## src/rtl/fsb_term.sv

```systemverilog
// 68000 front-side-bus cycle terminator. It has per-region wait states, an optional
// external ready, autovector acknowledge and a bus-error timeout.
module fsb_term #(
  parameter int NREG      = 4,
  parameter int WSW       = 3,
  parameter int TOW       = 8,
  parameter int TO_CYCLES = 200
) (
  input  logic                FCLK,
  input  logic                RES,
  input  logic                nAS_FSB,
  input  logic                IACS,
  input  logic [NREG-1:0]     CS,
  input  logic [NREG*WSW-1:0] WSCNT,
  input  logic [NREG-1:0]     EXTEN,
  input  logic [NREG-1:0]     Ready,
  output logic                nDTACK_FSB,
  output logic                nVPA_FSB,
  output logic                nBERR_FSB,
  output logic                BACT,
  output logic [3:1]          BACTr,
  output logic                WS
);

  localparam int RW = (NREG > 1) ? $clog2(NREG) : 1;
  localparam logic [TOW-1:0] TO_LAST = TOW'(TO_CYCLES - 1);

  typedef enum logic [1:0] {
    IDLE = 2'd0,
    WAIT = 2'd1,
    TERM = 2'd2,
    BERR = 2'd3
  } state_t;

  state_t           state_q, state_d;
  logic             as_q;
  logic [3:1]       bactr_q;
  logic             iacs_q, iacs_d;
  logic             hit_q, hit_d;
  logic             exten_q, exten_d;
  logic [RW-1:0]    region_q, region_d;
  logic [WSW-1:0]   wcnt_q, wcnt_d;
  logic [TOW-1:0]   tcnt_q, tcnt_d;
  logic             ndtack_q, ndtack_d;
  logic             nvpa_q, nvpa_d;
  logic             nberr_q, nberr_d;
  logic             ws_q, ws_d;

  logic [RW-1:0]    selIdx;
  logic             selHit;
  logic             termOk;

  // Lowest-numbered asserted chip select wins when regions overlap.
  always_comb begin
    selIdx = '0;
    selHit = 1'b0;
    for (int i = NREG - 1; i >= 0; i--) begin
      if (CS[i]) begin
        selIdx = RW'(i);
        selHit = 1'b1;
      end
    end
  end

  assign termOk = iacs_q ||
                  (hit_q && (wcnt_q == '0) && (!exten_q || Ready[region_q]));

  always_comb begin
    state_d  = state_q;
    iacs_d   = iacs_q;
    hit_d    = hit_q;
    exten_d  = exten_q;
    region_d = region_q;
    wcnt_d   = wcnt_q;
    tcnt_d   = tcnt_q;

    unique case (state_q)
      IDLE: begin
        if (as_q && !bactr_q[1]) begin
          iacs_d   = IACS;
          hit_d    = selHit;
          region_d = selIdx;
          exten_d  = EXTEN[selIdx];
          wcnt_d   = (IACS || !selHit) ? '0 : WSCNT[selIdx*WSW +: WSW];
          tcnt_d   = '0;
          state_d  = WAIT;
        end
      end
      WAIT: begin
        if (!as_q) begin
          state_d = IDLE;
        end else if (termOk) begin
          state_d = TERM;
        end else if (tcnt_q == TO_LAST) begin
          state_d = BERR;
        end else begin
          wcnt_d = (wcnt_q != '0) ? wcnt_q - WSW'(1) : '0;
          tcnt_d = tcnt_q + TOW'(1);
        end
      end
      TERM: begin
        if (!as_q) state_d = IDLE;
      end
      BERR: begin
        if (!as_q) state_d = IDLE;
      end
      default: state_d = IDLE;
    endcase

    // Strobes are derived from the next state so the pins come straight off flops.
    ws_d     = (state_d == WAIT);
    ndtack_d = !((state_d == TERM) && !iacs_d);
    nvpa_d   = !((state_d == TERM) && iacs_d);
    nberr_d  = !(state_d == BERR);
  end

  always_ff @(posedge FCLK) begin
    if (RES) begin
      state_q  <= IDLE;
      as_q     <= 1'b0;
      bactr_q  <= '0;
      iacs_q   <= 1'b0;
      hit_q    <= 1'b0;
      exten_q  <= 1'b0;
      region_q <= '0;
      wcnt_q   <= '0;
      tcnt_q   <= '0;
      ndtack_q <= 1'b1;
      nvpa_q   <= 1'b1;
      nberr_q  <= 1'b1;
      ws_q     <= 1'b0;
    end else begin
      state_q  <= state_d;
      as_q     <= !nAS_FSB;
      bactr_q  <= {bactr_q[2:1], as_q};
      iacs_q   <= iacs_d;
      hit_q    <= hit_d;
      exten_q  <= exten_d;
      region_q <= region_d;
      wcnt_q   <= wcnt_d;
      tcnt_q   <= tcnt_d;
      ndtack_q <= ndtack_d;
      nvpa_q   <= nvpa_d;
      nberr_q  <= nberr_d;
      ws_q     <= ws_d;
    end
  end

  assign BACT       = as_q;
  assign BACTr      = bactr_q;
  assign WS         = ws_q;
  assign nDTACK_FSB = ndtack_q;
  assign nVPA_FSB   = nvpa_q;
  assign nBERR_FSB  = nberr_q;

endmodule

```

## config.mk

```make
export PLATFORM = ihp-sg13g2
export DESIGN_NAME = fsb_term
export DESIGN_NICKNAME = d
export VERILOG_FILES = /design/src/rtl/fsb_term.sv
export SDC_FILE = /design/constraint.sdc
export NUM_CORES = 1
export LEC_CHECK = 0
export ABC_CLOCK_PERIOD_IN_PS = 1900
export BUFFER_PORTS_ARGS = -buffer_cell sg13g2_buf_1
export CORE_UTILIZATION = 56
export CTS_BUF_LIST = sg13g2_buf_8
export DETAILED_ROUTE_END_ITERATION = 10
export PLACE_DENSITY = 0.82
export SYNTH_ARGS = -nofsm -noshare
export SYNTH_HDL_FRONTEND = slang
export SYNTH_SLANG_ARGS = --single-unit
```

## constraint.sdc

```tcl
create_clock -name FCLK -period 1.9 [get_ports FCLK]
set_input_delay 0.38 -clock FCLK [delete_from_list [all_inputs] [get_ports FCLK]]
set_output_delay 0.38 -clock FCLK [all_outputs]
set_load 0.01 [all_outputs]
```

=== After elaboration in Yosys (flattened, before gate mapping) ===
Cells that the tools add are included.

* Bits in registers: 26
* Bits of input ports: 28
* Output and inout bits: 8
* Word-level logic and storage cells: 85

* Add/subtract/negate cells: 2
* Multiply operators: 1
* Order comparisons: 2
* Equality and inequality tests: 11
* Shift-type cells: 1
* Mux-type cells: 32
* Reduce and logical (&&, ||, !) cells: 23

{| class="wikitable"
|+ Operator list
! cell !! number
|-
| two-way mux 8 bit || 4
|-
| two-way mux 2 bit || 9
|-
| two-way mux 3 bit || 6
|-
| case mux 8 bit (2 select lines) || 1
|-
| variable part select 12 x 5 -> 3 bit || 1
|-
| adder 8 x 1 -> 8 bit (second input constant) || 1
|-
| == test 2 bit (second input constant) || 4
|-
| == test 8 bit (second input constant) || 1
|-
| logical NOT 1 bit || 8
|-
| two-way mux 1 bit || 8
|-
| inequality test 2 bit (second input constant) || 4
|-
| less-than comparator 2 x 3 -> 1 bit (second input constant) || 2
|-
| case mux 2 bit (3 select lines) || 1
|-
| case mux 3 bit (2 select lines) || 1
|-
| logical AND 1 bit || 5
|-
| AND reduction 5 bit || 1
|-
| binary-select mux 1 bit (select 2 bit) || 2
|-
| == test 2 x 1 -> 1 bit (second input constant) || 2
|-
| multiplier 2 x 2 -> 4 bit (second input constant) || 1
|-
| logical NOT 3 bit || 1
|-
| logical OR 1 bit || 3
|-
| nonzero test 3 bit || 1
|-
| subtractor 3 x 1 -> 3 bit (second input constant) || 1
|-
| logical NOT 2 bit || 1
|-
| 3 further kinds || 3
|}

=== Depth between registers and ports, before layout ===
Gate-level depths: netlist of run 1.

* Depth in word-level cells: 11
* Gate-level depth with buffers: 8
* Depth with buffers taken out: 6

=== Least setup slack after synthesis of run 1 ===
No wires, ideal clock.

* Kind: in2reg
* Start point: in Ready[3]
* End point: reg tcnt_q[3]
* Setup time: 119 ps
* Arrival: 1324 ps
* Data required time: 1781 ps
* Setup slack: 457 ps
* Stages: 7
* Buffers on the path: 1
* Path through: mux4_1 or3_1 a21o_1 a221oi_1 buf_2 a21oi_2 a21o_1

* Longest elaborated chain between the ends: 7

{| class="wikitable"
|+ RTL lines
! what !! RTL line !! RTL
|-
| start: declaration || 16 || <nowiki>input logic [NREG-1:0] Ready,</nowiki>
|-
| binary-select mux 1 bit (select 2 bit) || 66 || <nowiki>(hit_q && (wcnt_q == '0) && (!exten_q || Ready[region_q]));</nowiki>
|-
| two-way mux 1 bit (not written as such) || 66 ||
|-
| logical OR 1 bit || 66 ||
|-
| logical AND 1 bit || 66 ||
|-
| logical OR 1 bit || 65 || <nowiki>assign termOk = iacs_q ||</nowiki>
|-
| inequality test 2 bit (no source line) || -- ||
|-
| AND reduction 5 bit (no source line) || -- ||
|-
| end signal: assignment || 141 || <nowiki>tcnt_q <= tcnt_d;</nowiki>
|-
| end: declaration || 43 || <nowiki>logic [TOW-1:0] tcnt_q, tcnt_d;</nowiki>
|}

No other way between the ends. The select of a mux whose other input is x is not followed.
A chain may end at the register's enable or synchronous reset.

=== Worst setup path in the final report of run 1 ===
* Start point: in Ready[1]
* End point: reg wcnt_q[2]

* Longest elaborated chain between the ends: 7

{| class="wikitable"
|+ RTL lines
! what !! RTL line !! RTL
|-
| binary-select mux 1 bit (select 2 bit) || 66 ||
|-
| two-way mux 1 bit (not written as such) || 66 ||
|-
| logical OR 1 bit || 66 ||
|-
| logical AND 1 bit || 66 ||
|-
| logical OR 1 bit || 65 ||
|-
| inequality test 2 bit (no source line) || -- ||
|-
| AND reduction 5 bit (no source line) || -- ||
|-
| end signal: assignment || 140 || <nowiki>wcnt_q <= wcnt_d;</nowiki>
|-
| end: declaration || 42 || <nowiki>logic [WSW-1:0] wcnt_q, wcnt_d;</nowiki>
|}

No other way between the ends. The select of a mux whose other input is x is not followed.

==> results of run 1 <==
[cell type report]
cell class | instances | area, um^2
multi-input combinational | 136 | 1350
tie | 26 | 189
clock buffer | 5 | 118
timing repair buffer | 43 | 312
clock inverter | 2 | 10.9
sequential | 26 | 1270
inverter | 13 | 83.5
fill | 239 | 1460
[Yosys cell counts (all sizes together)]
cell,number,share of area [%]
dfrbpq,26,45
a21oi,25,8.3
nand2,22,5.7
nor2,14,3.9
o21ai,14,4.5
inv,13,3.0
nand3,10,3.2
nand2b,9,2.9
buf,7,3.3
nor3,7,2.3
a21o,6,2.8
nor2b,6,1.9
a221oi,3,1.5
or2,3,0.97
or3,3,1.4
and4,2,1.1
mux2,2,1.3
mux4,2,2.7
nand3b,2,0.90
nand4,2,0.77
nor4,2,1.2
and2,1,0.32
or4,1,0.52
tiehi,1,0.26
[power breakdown]
group	internal, mW	switching, mW	total (mW)
clock	0.197	0.127	0.324
sequential	0.746	0.00777	0.754
combinational	0.0412	0.0562	0.0974
[routing by layer]
layer / up-vias / part of all wire (%) / track usage [%]
Metal3: 37 / 43 / 9.47
Metal5: - / 0 / 0
Metal1: 764 / - / -
Metal4: 0 / 4.6 / 0
Metal2: 601 / 53 / 18.1
[registers in the layout, summed over array words and instances, names as in the netlist]
register / count
BACT: 1
BACTr: 3
WS: 1
exten_q: 1
hit_q: 1
iacs_q: 1
nBERR_FSB: 1
nDTACK_FSB: 1
nVPA_FSB: 1
region_q: 2
state_q: 2
tcnt_q: 8
wcnt_q: 3
[placed cells by master (no fill, tap or decap), types with 2 or more instances in the layout]
cell type   n
o21ai_1    14
nor2b_1     6
nand3b_1    2
buf_1      43
tiehi      26
or2_1       3
mux4_1      2
mux2_1      2
a21oi_1    24
dfrbpq_1   26
a21o_1      5
nor2_2      2
nand3_1    10
nand2_1    22
inv_1      14
nand4_1     2
or3_1       2
buf_8       5
nor2_1     12
a221oi_1    3
nand2b_1    9
nor3_1      7
[how the worst min path moves through the flow]
stage / to / start / slack [ns]
CTS: BACTr[3] / BACTr[2] / 0.28
detailed placement: BACTr[3] / BACTr[2] / 0.27
finish: BACTr[3] / BACTr[2] / 0.27
floorplan: tcnt_q[7] / tcnt_q[7] / 0.27
global route: BACTr[3] / BACTr[2] / 0.29
global placement: BACTr[3] / BACTr[2] / 0.27
[critical path, cell delays in order]
cell and delay (ns):
buf_1 0.07, mux4_1 0.18, or3_1 0.16, a21o_1 0.14
a221oi_1 0.21, buf_1 0.19, nand3_1 0.10, a21oi_1 0.09
[kinds of logic after synthesis]
logic type,Yosys count
buffers and inverters,20
DFF,26
and+or+nand+nor,84
AOI/OAI and AO/OA,48
muxes,4
other,1
==> flow_metrics.py, run 1 <==
metrics = {
    "drt": {
        "viasPerCell": 5.59,
        "drt_iter0_markers": 91,
        "drtPass1Iterations": 4,
        "drc_errors": 0,
        "routed-wl-metal3_um": 2070,
        "wire_per_inst_um": 19.4,
        "vias": 1402,
        "wirelength_metal2_um": 2570,
        "routed_wl_um": 4860,
        "wl_metal4_um": 222,
        "ant_nets": 0,
    },
    "grt": {
        "grt_pass1_vias": 1390,
        "grt-ovfl-total": 0,
        "grt_max_degree": 9,
        "antenna_found_initial": 0,
        "track_usage_pct": 6.62,
        "grt_pass1_wl_um": 8130,
    },
    "finish": {
        "final_util_pct": 69.6,
        "drive_gt1_share_pct": 5.18,
        "area_delta_synth_final_pct": 18.9,
        "nets": 279,
        "fin_area_um2": 3340,
        "final-instance-count-excl-fill": 251,
        "antenna_cells": 0,
    },
    "floorplanning": {
        "dieHeight_um": 106,
        "pin_count": 36,
        "coreArea_um2": 4800,
        "die-width_um": 106,
        "rows": 18,
        "tap_cells": 0,
        "initial_core_util_pct": 58.5,
        "die_area_um2": 11200,
    },
    "timing": {
        "slew_viol_final": 0,
        "worst_slack_ns": 0.394,
        "period_minus_slack_ns": 1.51,
        "tns_ns": 0,
        "worst_pin_slew_ns": 0.330,
        "drv_fanout": 0,
        "fin_skew_ns": 0.00362,
        "fmax_mhz": 664,
        "rsz0062_at_grt": "no",
        "setup_viol_count_final": 0,
        "hold_slack_ns": 0.271,
        "relSlewSlack_pct": 86.9,
        "finalHoldViolations": 0,
        "fin_crit_sh_pct": 79.2,
    },
    "clock_tree": {
        "cts-buffers-inserted": 5,
        "htreeDepth": 2,
        "clk_latency_ns": 0.14,
        "cts-hold-fix-buffers": 0,
        "clockRootBuffer": "buf_8",
        "clockBufferDepth": 2,
        "clk_pin_slew_ns": 0.03,
        "postCtsSetupBuffers": 0,
        "cts_tree": "built",
        "cts_resized": 0,
        "cts.sinks": 26,
    },
    "synth": {
        "ys_types": 34,
        "ys_seq_elements": 26,
        "synth_comb_area_leader": "simple AND/OR/NAND/NOR gates",
        "synth-compound-area-share_pct": 17.1,
        "syn_avg_cell_area_um2": 15.4,
        "synth_xor_area_share_pct": 0,
        "yosys_warnings": 1,
        "synthMuxAreaShare_pct": 4.00,
        "synth.yosys.seq_area_share_pct": 45.3,
        "syn_inst": 183,
        "synthSimpleGateAreaFrac_pct": 27.0,
        "synth_area_um2": 2810,
    },
    "worst_setup_path": {
        "crit_type": "primary input to flop",
        "cp-end-kind": "flop",
        "setup.worst_path.end": "wcnt_q[2]",
        "reg2reg_depth": 7,
        "worst_r2r_endpoint": "wcnt_q[2]",
        "worstPathArrival_ns": 1.52,
        "ff2ff_setup_slack_ns": 0.42,
        "cp-start-kind": "primary input",
        "worstPathRequired_ns": 1.91,
        "worstSetupStartpoint": "Ready[1]",
        "cp_max_fo": 7,
        "r2r-start": "region_q[0]",
    },
    "run": {
        "maxCapViolCount": 0,
    },
    "placed_design": {
        "hpwl_um": 3980,
        "port_buffers": 35,
        "gp_congestion": 0.564,
        "pre_cts_ws_ns": 0.255,
        "dp.cells": 244,
        "place_area_um2": 3210,
    },
    "power_and_ir_drop": {
        "p_leak_nw": 104,
        "p_per_area_nw_per_um2": 352,
        "p_total_mw": 1.18,
        "peakVddDrop_mv": 2.35,
    },
    "hold_path": {
        "min_path_cells": 1,
        "hp-class": "flop to flop",
    },
    "run_status": {
        "status": "complete, no violations",
    },
}
No activity file was read; power rests on OpenSTA's default activity.
==> run 2: changes to the inputs <==
==> config.mk (replaced) <==
export PLATFORM = ihp-sg13g2
export DESIGN_NAME = fsb_term
export DESIGN_NICKNAME = d
export VERILOG_FILES = /design/src/rtl/fsb_term.sv
export SDC_FILE = /design/constraint.sdc
export NUM_CORES = 1
export LEC_CHECK = 0
export ABC_AREA = 1
export ABC_CLOCK_PERIOD_IN_PS = 1300
export BUFFER_PORTS_ARGS = -buffer_cell sg13g2_buf_1
export CORE_UTILIZATION = 51
export CTS_BUF_LIST = sg13g2_buf_8
export DETAILED_ROUTE_END_ITERATION = 10
export PLACE_DENSITY = 0.79
export SYNTH_ARGS = -nofsm -noshare
export SYNTH_HDL_FRONTEND = slang
export SYNTH_SLANG_ARGS = --single-unit
==> constraint.sdc (replaced) <==
create_clock -name FCLK -period 1.3 [get_ports FCLK]
set_input_delay 0.26 -clock FCLK [delete_from_list [all_inputs] [get_ports FCLK]]
set_output_delay 0.26 -clock FCLK [all_outputs]
set_load 0.01 [all_outputs]
==> run 2 against run 1 <==
Compared with the run above: clock power up 51%; synthesized cell count up 13%; worst hold slack got worse by 0.045 ns; via count is 0.21% higher; global-route usage down 0.86 points; register-to-register slack worse by 0.33 ns; critical path type is now flop to flop; die area is 7.6% higher; sequential share of layout area is 2.1 points lower; count of clock-buffer cells in the layout is the same; largest power group unchanged; clock skew decreased by 0.0015 ns; first-iteration DRC count shrank 63%; power up 54%.
==> flow_metrics.py, run 2 <==
metrics = {
    "run_status": {
        "status": "complete, no violations",
    },
    "timing": {
        "fin_skew_ns": 0.00217,
        "fmax_mhz": 827,
        "tns_ns": 0,
        "slew_viol_final": 0,
        "finalHoldViolations": 0,
        "relSlewSlack_pct": 91.2,
        "drv_fanout": 0,
        "setup_viol_count_final": 0,
        "period_minus_slack_ns": 1.21,
        "worst_pin_slew_ns": 0.222,
        "fin_crit_sh_pct": 93.0,
    },
    "grt": {
        "grt_pass1_vias": 1376,
        "metal2_usage_pct": 15.6,
        "track_usage_pct": 5.76,
        "use_metal3_pct": 8.40,
        "grt_max_degree": 9,
        "metal4_usage_pct": 0,
        "gr-max-usage-layer": "Metal2",
        "grt_pass1_wl_um": 7910,
        "antenna_found_initial": 0,
        "grt-ovfl-total": 0,
    },
    "power_and_ir_drop": {
        "p_total_mw": 1.81,
        "peakVddDrop_mv": 4.07,
        "p_leak_nw": 128,
        "p_per_area_nw_per_um2": 511,
    },
    "finish": {
        "final_util_pct": 66.3,
        "area_delta_synth_final_pct": 24.1,
        "nets": 316,
        "drive_gt1_share_pct": 14.9,
        "antenna_cells": 0,
        "regArea_um2": 1280,
        "fill_cells": 286,
        "multiInputGateArea_um2": 1380,
        "final_cell_mix": "51 x buf_1, 34 x nand2_1, 26 x tiehi",
        "final_common_cell": "buf_1",
        "fin_area_um2": 3540,
        "largest_reg_flops": 8,
        "regMostFlops": "tcnt_q",
    },
    "clock_tree": {
        "clk_pin_slew_ns": 0.03,
        "cts_tree": "built",
        "clockBufferDepth": 2,
        "htreeDepth": 2,
        "clk_latency_ns": 0.15,
        "clockRootBuffer": "buf_8",
        "cts.sinks": 26,
        "cts-buffers-inserted": 5,
    },
    "drt": {
        "drtPass1Iterations": 4,
        "ant_nets": 0,
        "viasPerCell": 4.88,
        "drc_errors": 0,
        "vias": 1405,
        "wire_per_inst_um": 16.9,
        "routed_wl_um": 4850,
        "drt_iter0_markers": 34,
    },
    "worst_setup_path": {
        "worstPathArrival_ns": 1.24,
        "cp_max_fo": 7,
        "cp-end-kind": "flop",
        "path_cells": "inv_2 -> nand2_2 -> or2_1 -> nor2b_2 -> nand2_2 -> nand2_2 -> nand2_1 -> nand2_1 -> nand2_2 -> nand2_2 -> buf_1 -> nor2_1 -> nor2_1",
        "crit_buf_inv": 2,
        "crit_top_cell": "nand2_2",
        "worstPathRequired_ns": 1.33,
        "cp_top_family": "simple AND/OR/NAND/NOR gates",
        "slowest_delay_ns": 0.19,
        "slowest_stage": "dfrbpq_1",
        "cp-start-kind": "flop",
        "crit_type": "flop to flop",
    },
    "synth": {
        "ys_types": 27,
        "yosys-top-cells-count": "35 x nand2_1, 26 x dfrbpq_1, 25 x nand3_1",
        "synth_top_cell_by_area": "dfrbpq_1",
        "syn_inst": 206,
        "synth_area_um2": 2850,
        "ys.flop_type": "dfrbpq_1",
        "ys_seq_elements": 26,
        "synth_top_area_share_pct": 44.6,
        "yosys-top-cells-area": "dfrbpq_1 45%, nand2_1 8.9%, nand3_1 7.9%, nor2_2 5.7%, a21oi_1 4.1%",
        "synth_most_common_cell": "nand2_1",
        "synth.yosys.seq_area_share_pct": 44.6,
        "syn_avg_cell_area_um2": 13.9,
        "yosys_warnings": 1,
    },
    "floorplanning": {
        "die-width_um": 110,
        "tap_cells": 0,
        "die_area_um2": 12100,
        "rows": 19,
        "coreArea_um2": 5340,
        "pin_count": 36,
        "initial_core_util_pct": 53.4,
        "dieHeight_um": 110,
    },
    "placed_design": {
        "port_buffers": 35,
        "hpwl_um": 3800,
        "gp_congestion": 0.492,
        "place_area_um2": 3350,
    },
    "run": {
        "maxCapViolCount": 0,
    },
    "hold_path": {
        "hp-class": "primary input to flop",
    },
}
[run 2: cell families (layout without fill, tap and decap cells)]
family | after synthesis | after routing | synth area share (%)
compound gates | 22 | 22 | 7.18
xor+xnor | 1 | 1 | 0.509
buf+inv | 27 | 84 | 7.06
flops | 26 | 26 | 44.6
mux | 1 | 1 | 0.636
other cells | 1 | 26 | 0.254
simple gates | 128 | 128 | 39.7
[run 2: cell type report]
class,instances,area share (%)
multi-input combinational,152,38.9
sequential,26,36.1
timing repair buffer,56,12.4
tie,26,5.33
inverter,21,3.59
clock buffer,5,3.33
clock inverter,2,0.307
[run 2: where the power goes]
group | switching, mW | total [mW] | internal, mW
Clock | 0.200 | 0.489 | 0.289
Sequential | 0.0166 | 1.13 | 1.11
Combinational | 0.109 | 0.190 | 0.0816
Total | 0.325 | 1.81 | 1.48
[run 2: what timing repair did]
action | 4_1_cts | 5_1_grt
hold buffers | 0 | 0
setup buffers | 0 | 6
gates resized for setup | 0 | 5
endpoints found under the setup margin | 0 | 9
[run 2: through the flow]
step / worst slack, ns / cells / hold WS (ns)
after floorplan: 0.127 / 231 / 0.283
after global placement: 0.0478 / 275 / 0.259
after detailed placement: 0.0222 / 275 / 0.260
after CTS: 0.0802 / 282 / 0.222
after global routing: -0.00997 / 288 / 0.222
final: 0.0906 / 288 / 0.226
[run 2: per-layer routing]
| layer | wire length (um) | vias up |
|---|---|---|
| Metal2 | 2810 | 570 |
| Metal1 | - | 819 |
| Metal3 | 1990 | 16 |
| Metal4 | 62 | 0 |
| Metal5 | 0 | - |
[run 2: path summary, 6_finish.rpt]
path	start	to	slack (ns)	cells after the start
setup / recovery	wcnt_q[0]	wcnt_q[0]	0.09	13
setup reg to reg	wcnt_q[0]	wcnt_q[0]	0.09	13
hold reg to reg	BACTr[2]	BACTr[3]	0.27	1
hold / removal	nAS_FSB	BACT	0.23	2
==> run 3: changes to the inputs <==
--- a/config.mk
+++ b/config.mk
@@ -5,13 +5,12 @@
 export SDC_FILE = /design/constraint.sdc
 export NUM_CORES = 1
 export LEC_CHECK = 0
-export ABC_AREA = 1
 export ABC_CLOCK_PERIOD_IN_PS = 1300
 export BUFFER_PORTS_ARGS = -buffer_cell sg13g2_buf_1
 export CORE_UTILIZATION = 51
 export CTS_BUF_LIST = sg13g2_buf_8
 export DETAILED_ROUTE_END_ITERATION = 10
-export PLACE_DENSITY = 0.79
+export PLACE_DENSITY_LB_ADDON = 0.2
 export SYNTH_ARGS = -nofsm -noshare
 export SYNTH_HDL_FRONTEND = slang
 export SYNTH_SLANG_ARGS = --single-unit
==> run 3 against run 2 <==
Compared with the run above: the flow now finishes with violations (setup timing); critical path type unchanged; maximum frequency decreased by 11%; worst hold slack gained 0.0034 ns; final area fell by 0.26%; sequential share of layout area is essentially flat; critical endpoint is now wcnt_q[2]; clock skew rose by 0.0019 ns; sequential power about the same.
==> flow_metrics.py, run 3 (synthesis gave the netlist of run 1 again) <==
metrics = {
    "finish": {
        "area_delta_synth_final_pct": 25.7,
        "final_common_cell": "buf_1",
        "antenna_cells": 0,
        "multiInputGateArea_um2": 1360,
        "regArea_um2": 1280,
        "final_cell_mix": "60 x buf_1, 26 x tiehi, 25 x dfrbpq_1",
        "fill_cells": 299,
        "nets": 300,
        "drive_gt1_share_pct": 6.96,
        "largest_reg_flops": 8,
        "final-instance-count-excl-fill": 273,
        "regMostFlops": "tcnt_q",
    },
    "drt": {
        "drc_errors": 0,
        "vias": 1435,
        "ant_nets": 0,
        "viasPerCell": 5.26,
        "routed_wl_um": 5150,
        "wire_per_inst_um": 18.9,
        "drt_iter0_markers": 108,
        "drtPass1Iterations": 4,
    },
    "grt": {
        "grt_pass1_vias": 1469,
        "grt_pass1_wl_um": 8630,
        "track_usage_pct": 6.34,
        "grt_max_degree": 9,
        "grt-ovfl-total": 0,
        "antenna_found_initial": 0,
    },
    "timing": {
        "setup_viol_count_final": 8,
        "worst_pin_slew_ns": 0.300,
        "fin_crit_sh_pct": 105,
        "relSlewSlack_pct": 88.0,
        "period_minus_slack_ns": 1.36,
        "worst_slack_ns": -0.0627,
        "slew_viol_final": 0,
        "fmax_mhz": 734,
        "rsz0062_at_grt": "yes",
        "drv_fanout": 0,
        "fin_skew_ns": 0.00407,
        "finalHoldViolations": 0,
        "hold_slack_ns": 0.229,
    },
    "hold_path": {
        "hp-class": "primary input to flop",
        "min_path_cells": 2,
    },
    "placed_design": {
        "port_buffers": 35,
        "gp_congestion": 0.546,
        "dp.cells": 264,
        "hpwl_um": 4230,
    },
    "power_and_ir_drop": {
        "peakVddDrop_mv": 3.18,
        "p_leak_nw": 123,
        "p_per_area_nw_per_um2": 492,
    },
    "clock_tree": {
        "clockBufferDepth": 2,
        "cts.sinks": 26,
        "clk_pin_slew_ns": 0.03,
        "cts-buffers-inserted": 5,
        "clockRootBuffer": "buf_8",
        "cts_tree": "built",
        "cts-hold-fix-buffers": 0,
        "clk_latency_ns": 0.14,
        "htreeDepth": 2,
    },
    "worst_setup_path": {
        "crit_type": "flop to flop",
        "worstPathArrival_ns": 1.38,
        "cp-end-kind": "flop",
        "ff2ff_setup_slack_ns": -0.06,
        "worstPathRequired_ns": 1.32,
        "cp_max_fo": 6,
        "setup.worst_path.end": "wcnt_q[2]",
        "cp-start-kind": "flop",
        "r2r-start": "region_q[0]",
        "reg2reg_depth": 8,
        "worst_r2r_endpoint": "wcnt_q[2]",
        "worstSetupStartpoint": "region_q[0]",
    },
    "run": {
        "maxCapViolCount": 0,
    },
    "floorplanning": {
        "pin_count": 36,
        "tap_cells": 0,
        "die_area_um2": 11900,
        "dieHeight_um": 109,
        "initial_core_util_pct": 52.9,
        "coreArea_um2": 5310,
        "die-width_um": 109,
        "rows": 19,
    },
    "run_status": {
        "violations": "setup timing",
        "status": "finished with violations",
    },
}
[run 3: layout make-up]
cell class / count / share of cell area [%]
Clock buffer: 5 / 3.34
Sequential cell: 26 / 36.1
Timing Repair Buffer: 64 / 13.9
Multi-Input combinational cell: 136 / 38.5
Tie cell: 26 / 5.34
Inverter: 13 / 2.36
Clock inverter: 3 / 0.462
[run 3: critical path: stages, from the launching register on]
cell      delay, ns
dfrbpq_2       0.20
mux4_1         0.22
or3_1          0.14
a21o_1         0.13
a221oi_1       0.16
buf_2          0.16
buf_8          0.10
nand3_1        0.06
a21oi_1        0.06
[run 3: metal layers]
layer	part of all wire, %	vias to the layer above	GRT usage [%]	wire length [um]
Metal4	4.0	0	0.121	206
Metal3	40	44	9.09	2090
Metal1	-	811	-	-
Metal2	56	580	17.3	2860
Metal5	0	-	0	0
[run 3: worst min path at each step]
stage               startpoint        end  slack (ns)
floorplan            tcnt_q[7]  tcnt_q[7]        0.27
global placement      BACTr[2]   BACTr[3]        0.27
detailed placement    BACTr[2]   BACTr[3]        0.27
CTS                    nAS_FSB       BACT        0.22
global route           nAS_FSB       BACT        0.23
finish                 nAS_FSB       BACT        0.23
[run 3: power by group]
group	internal, mW	total, mW	switching [mW]
Combinational	0.0723	0.160	0.0880
Sequential	1.09	1.10	0.00979
Clock	0.291	0.477	0.186
[run 3: repair_timing]
action / CTS / global route
pin swaps: 1 / 3
endpoints found under the hold margin: 0 / 0
cloned: 0 / 0
setup buffers: 1 / 1
gates resized for setup: 0 / 1
endpoints found under the setup margin: 4 / 13
[run 3: metrics by stage]
stage / setup WS [ns] / setup TNS [ns] / power [mW] / cell area, um^2 / util [%]
finish: -0.0627 / -0.304 / 1.74 / 3530 / 66.5
global route: -0.119 / -0.764 / 1.81 / 3530 / 66.5
CTS: -0.0132 / -0.0313 / 1.75 / 3530 / 66.4
detailed placement: -0.120 / -0.843 / 1.27 / 3390 / 63.8
global placement: -0.0944 / -0.612 / 1.26 / 3390 / 63.8
floorplan: -0.0106 / -0.0162 / 1.21 / 2990 / -
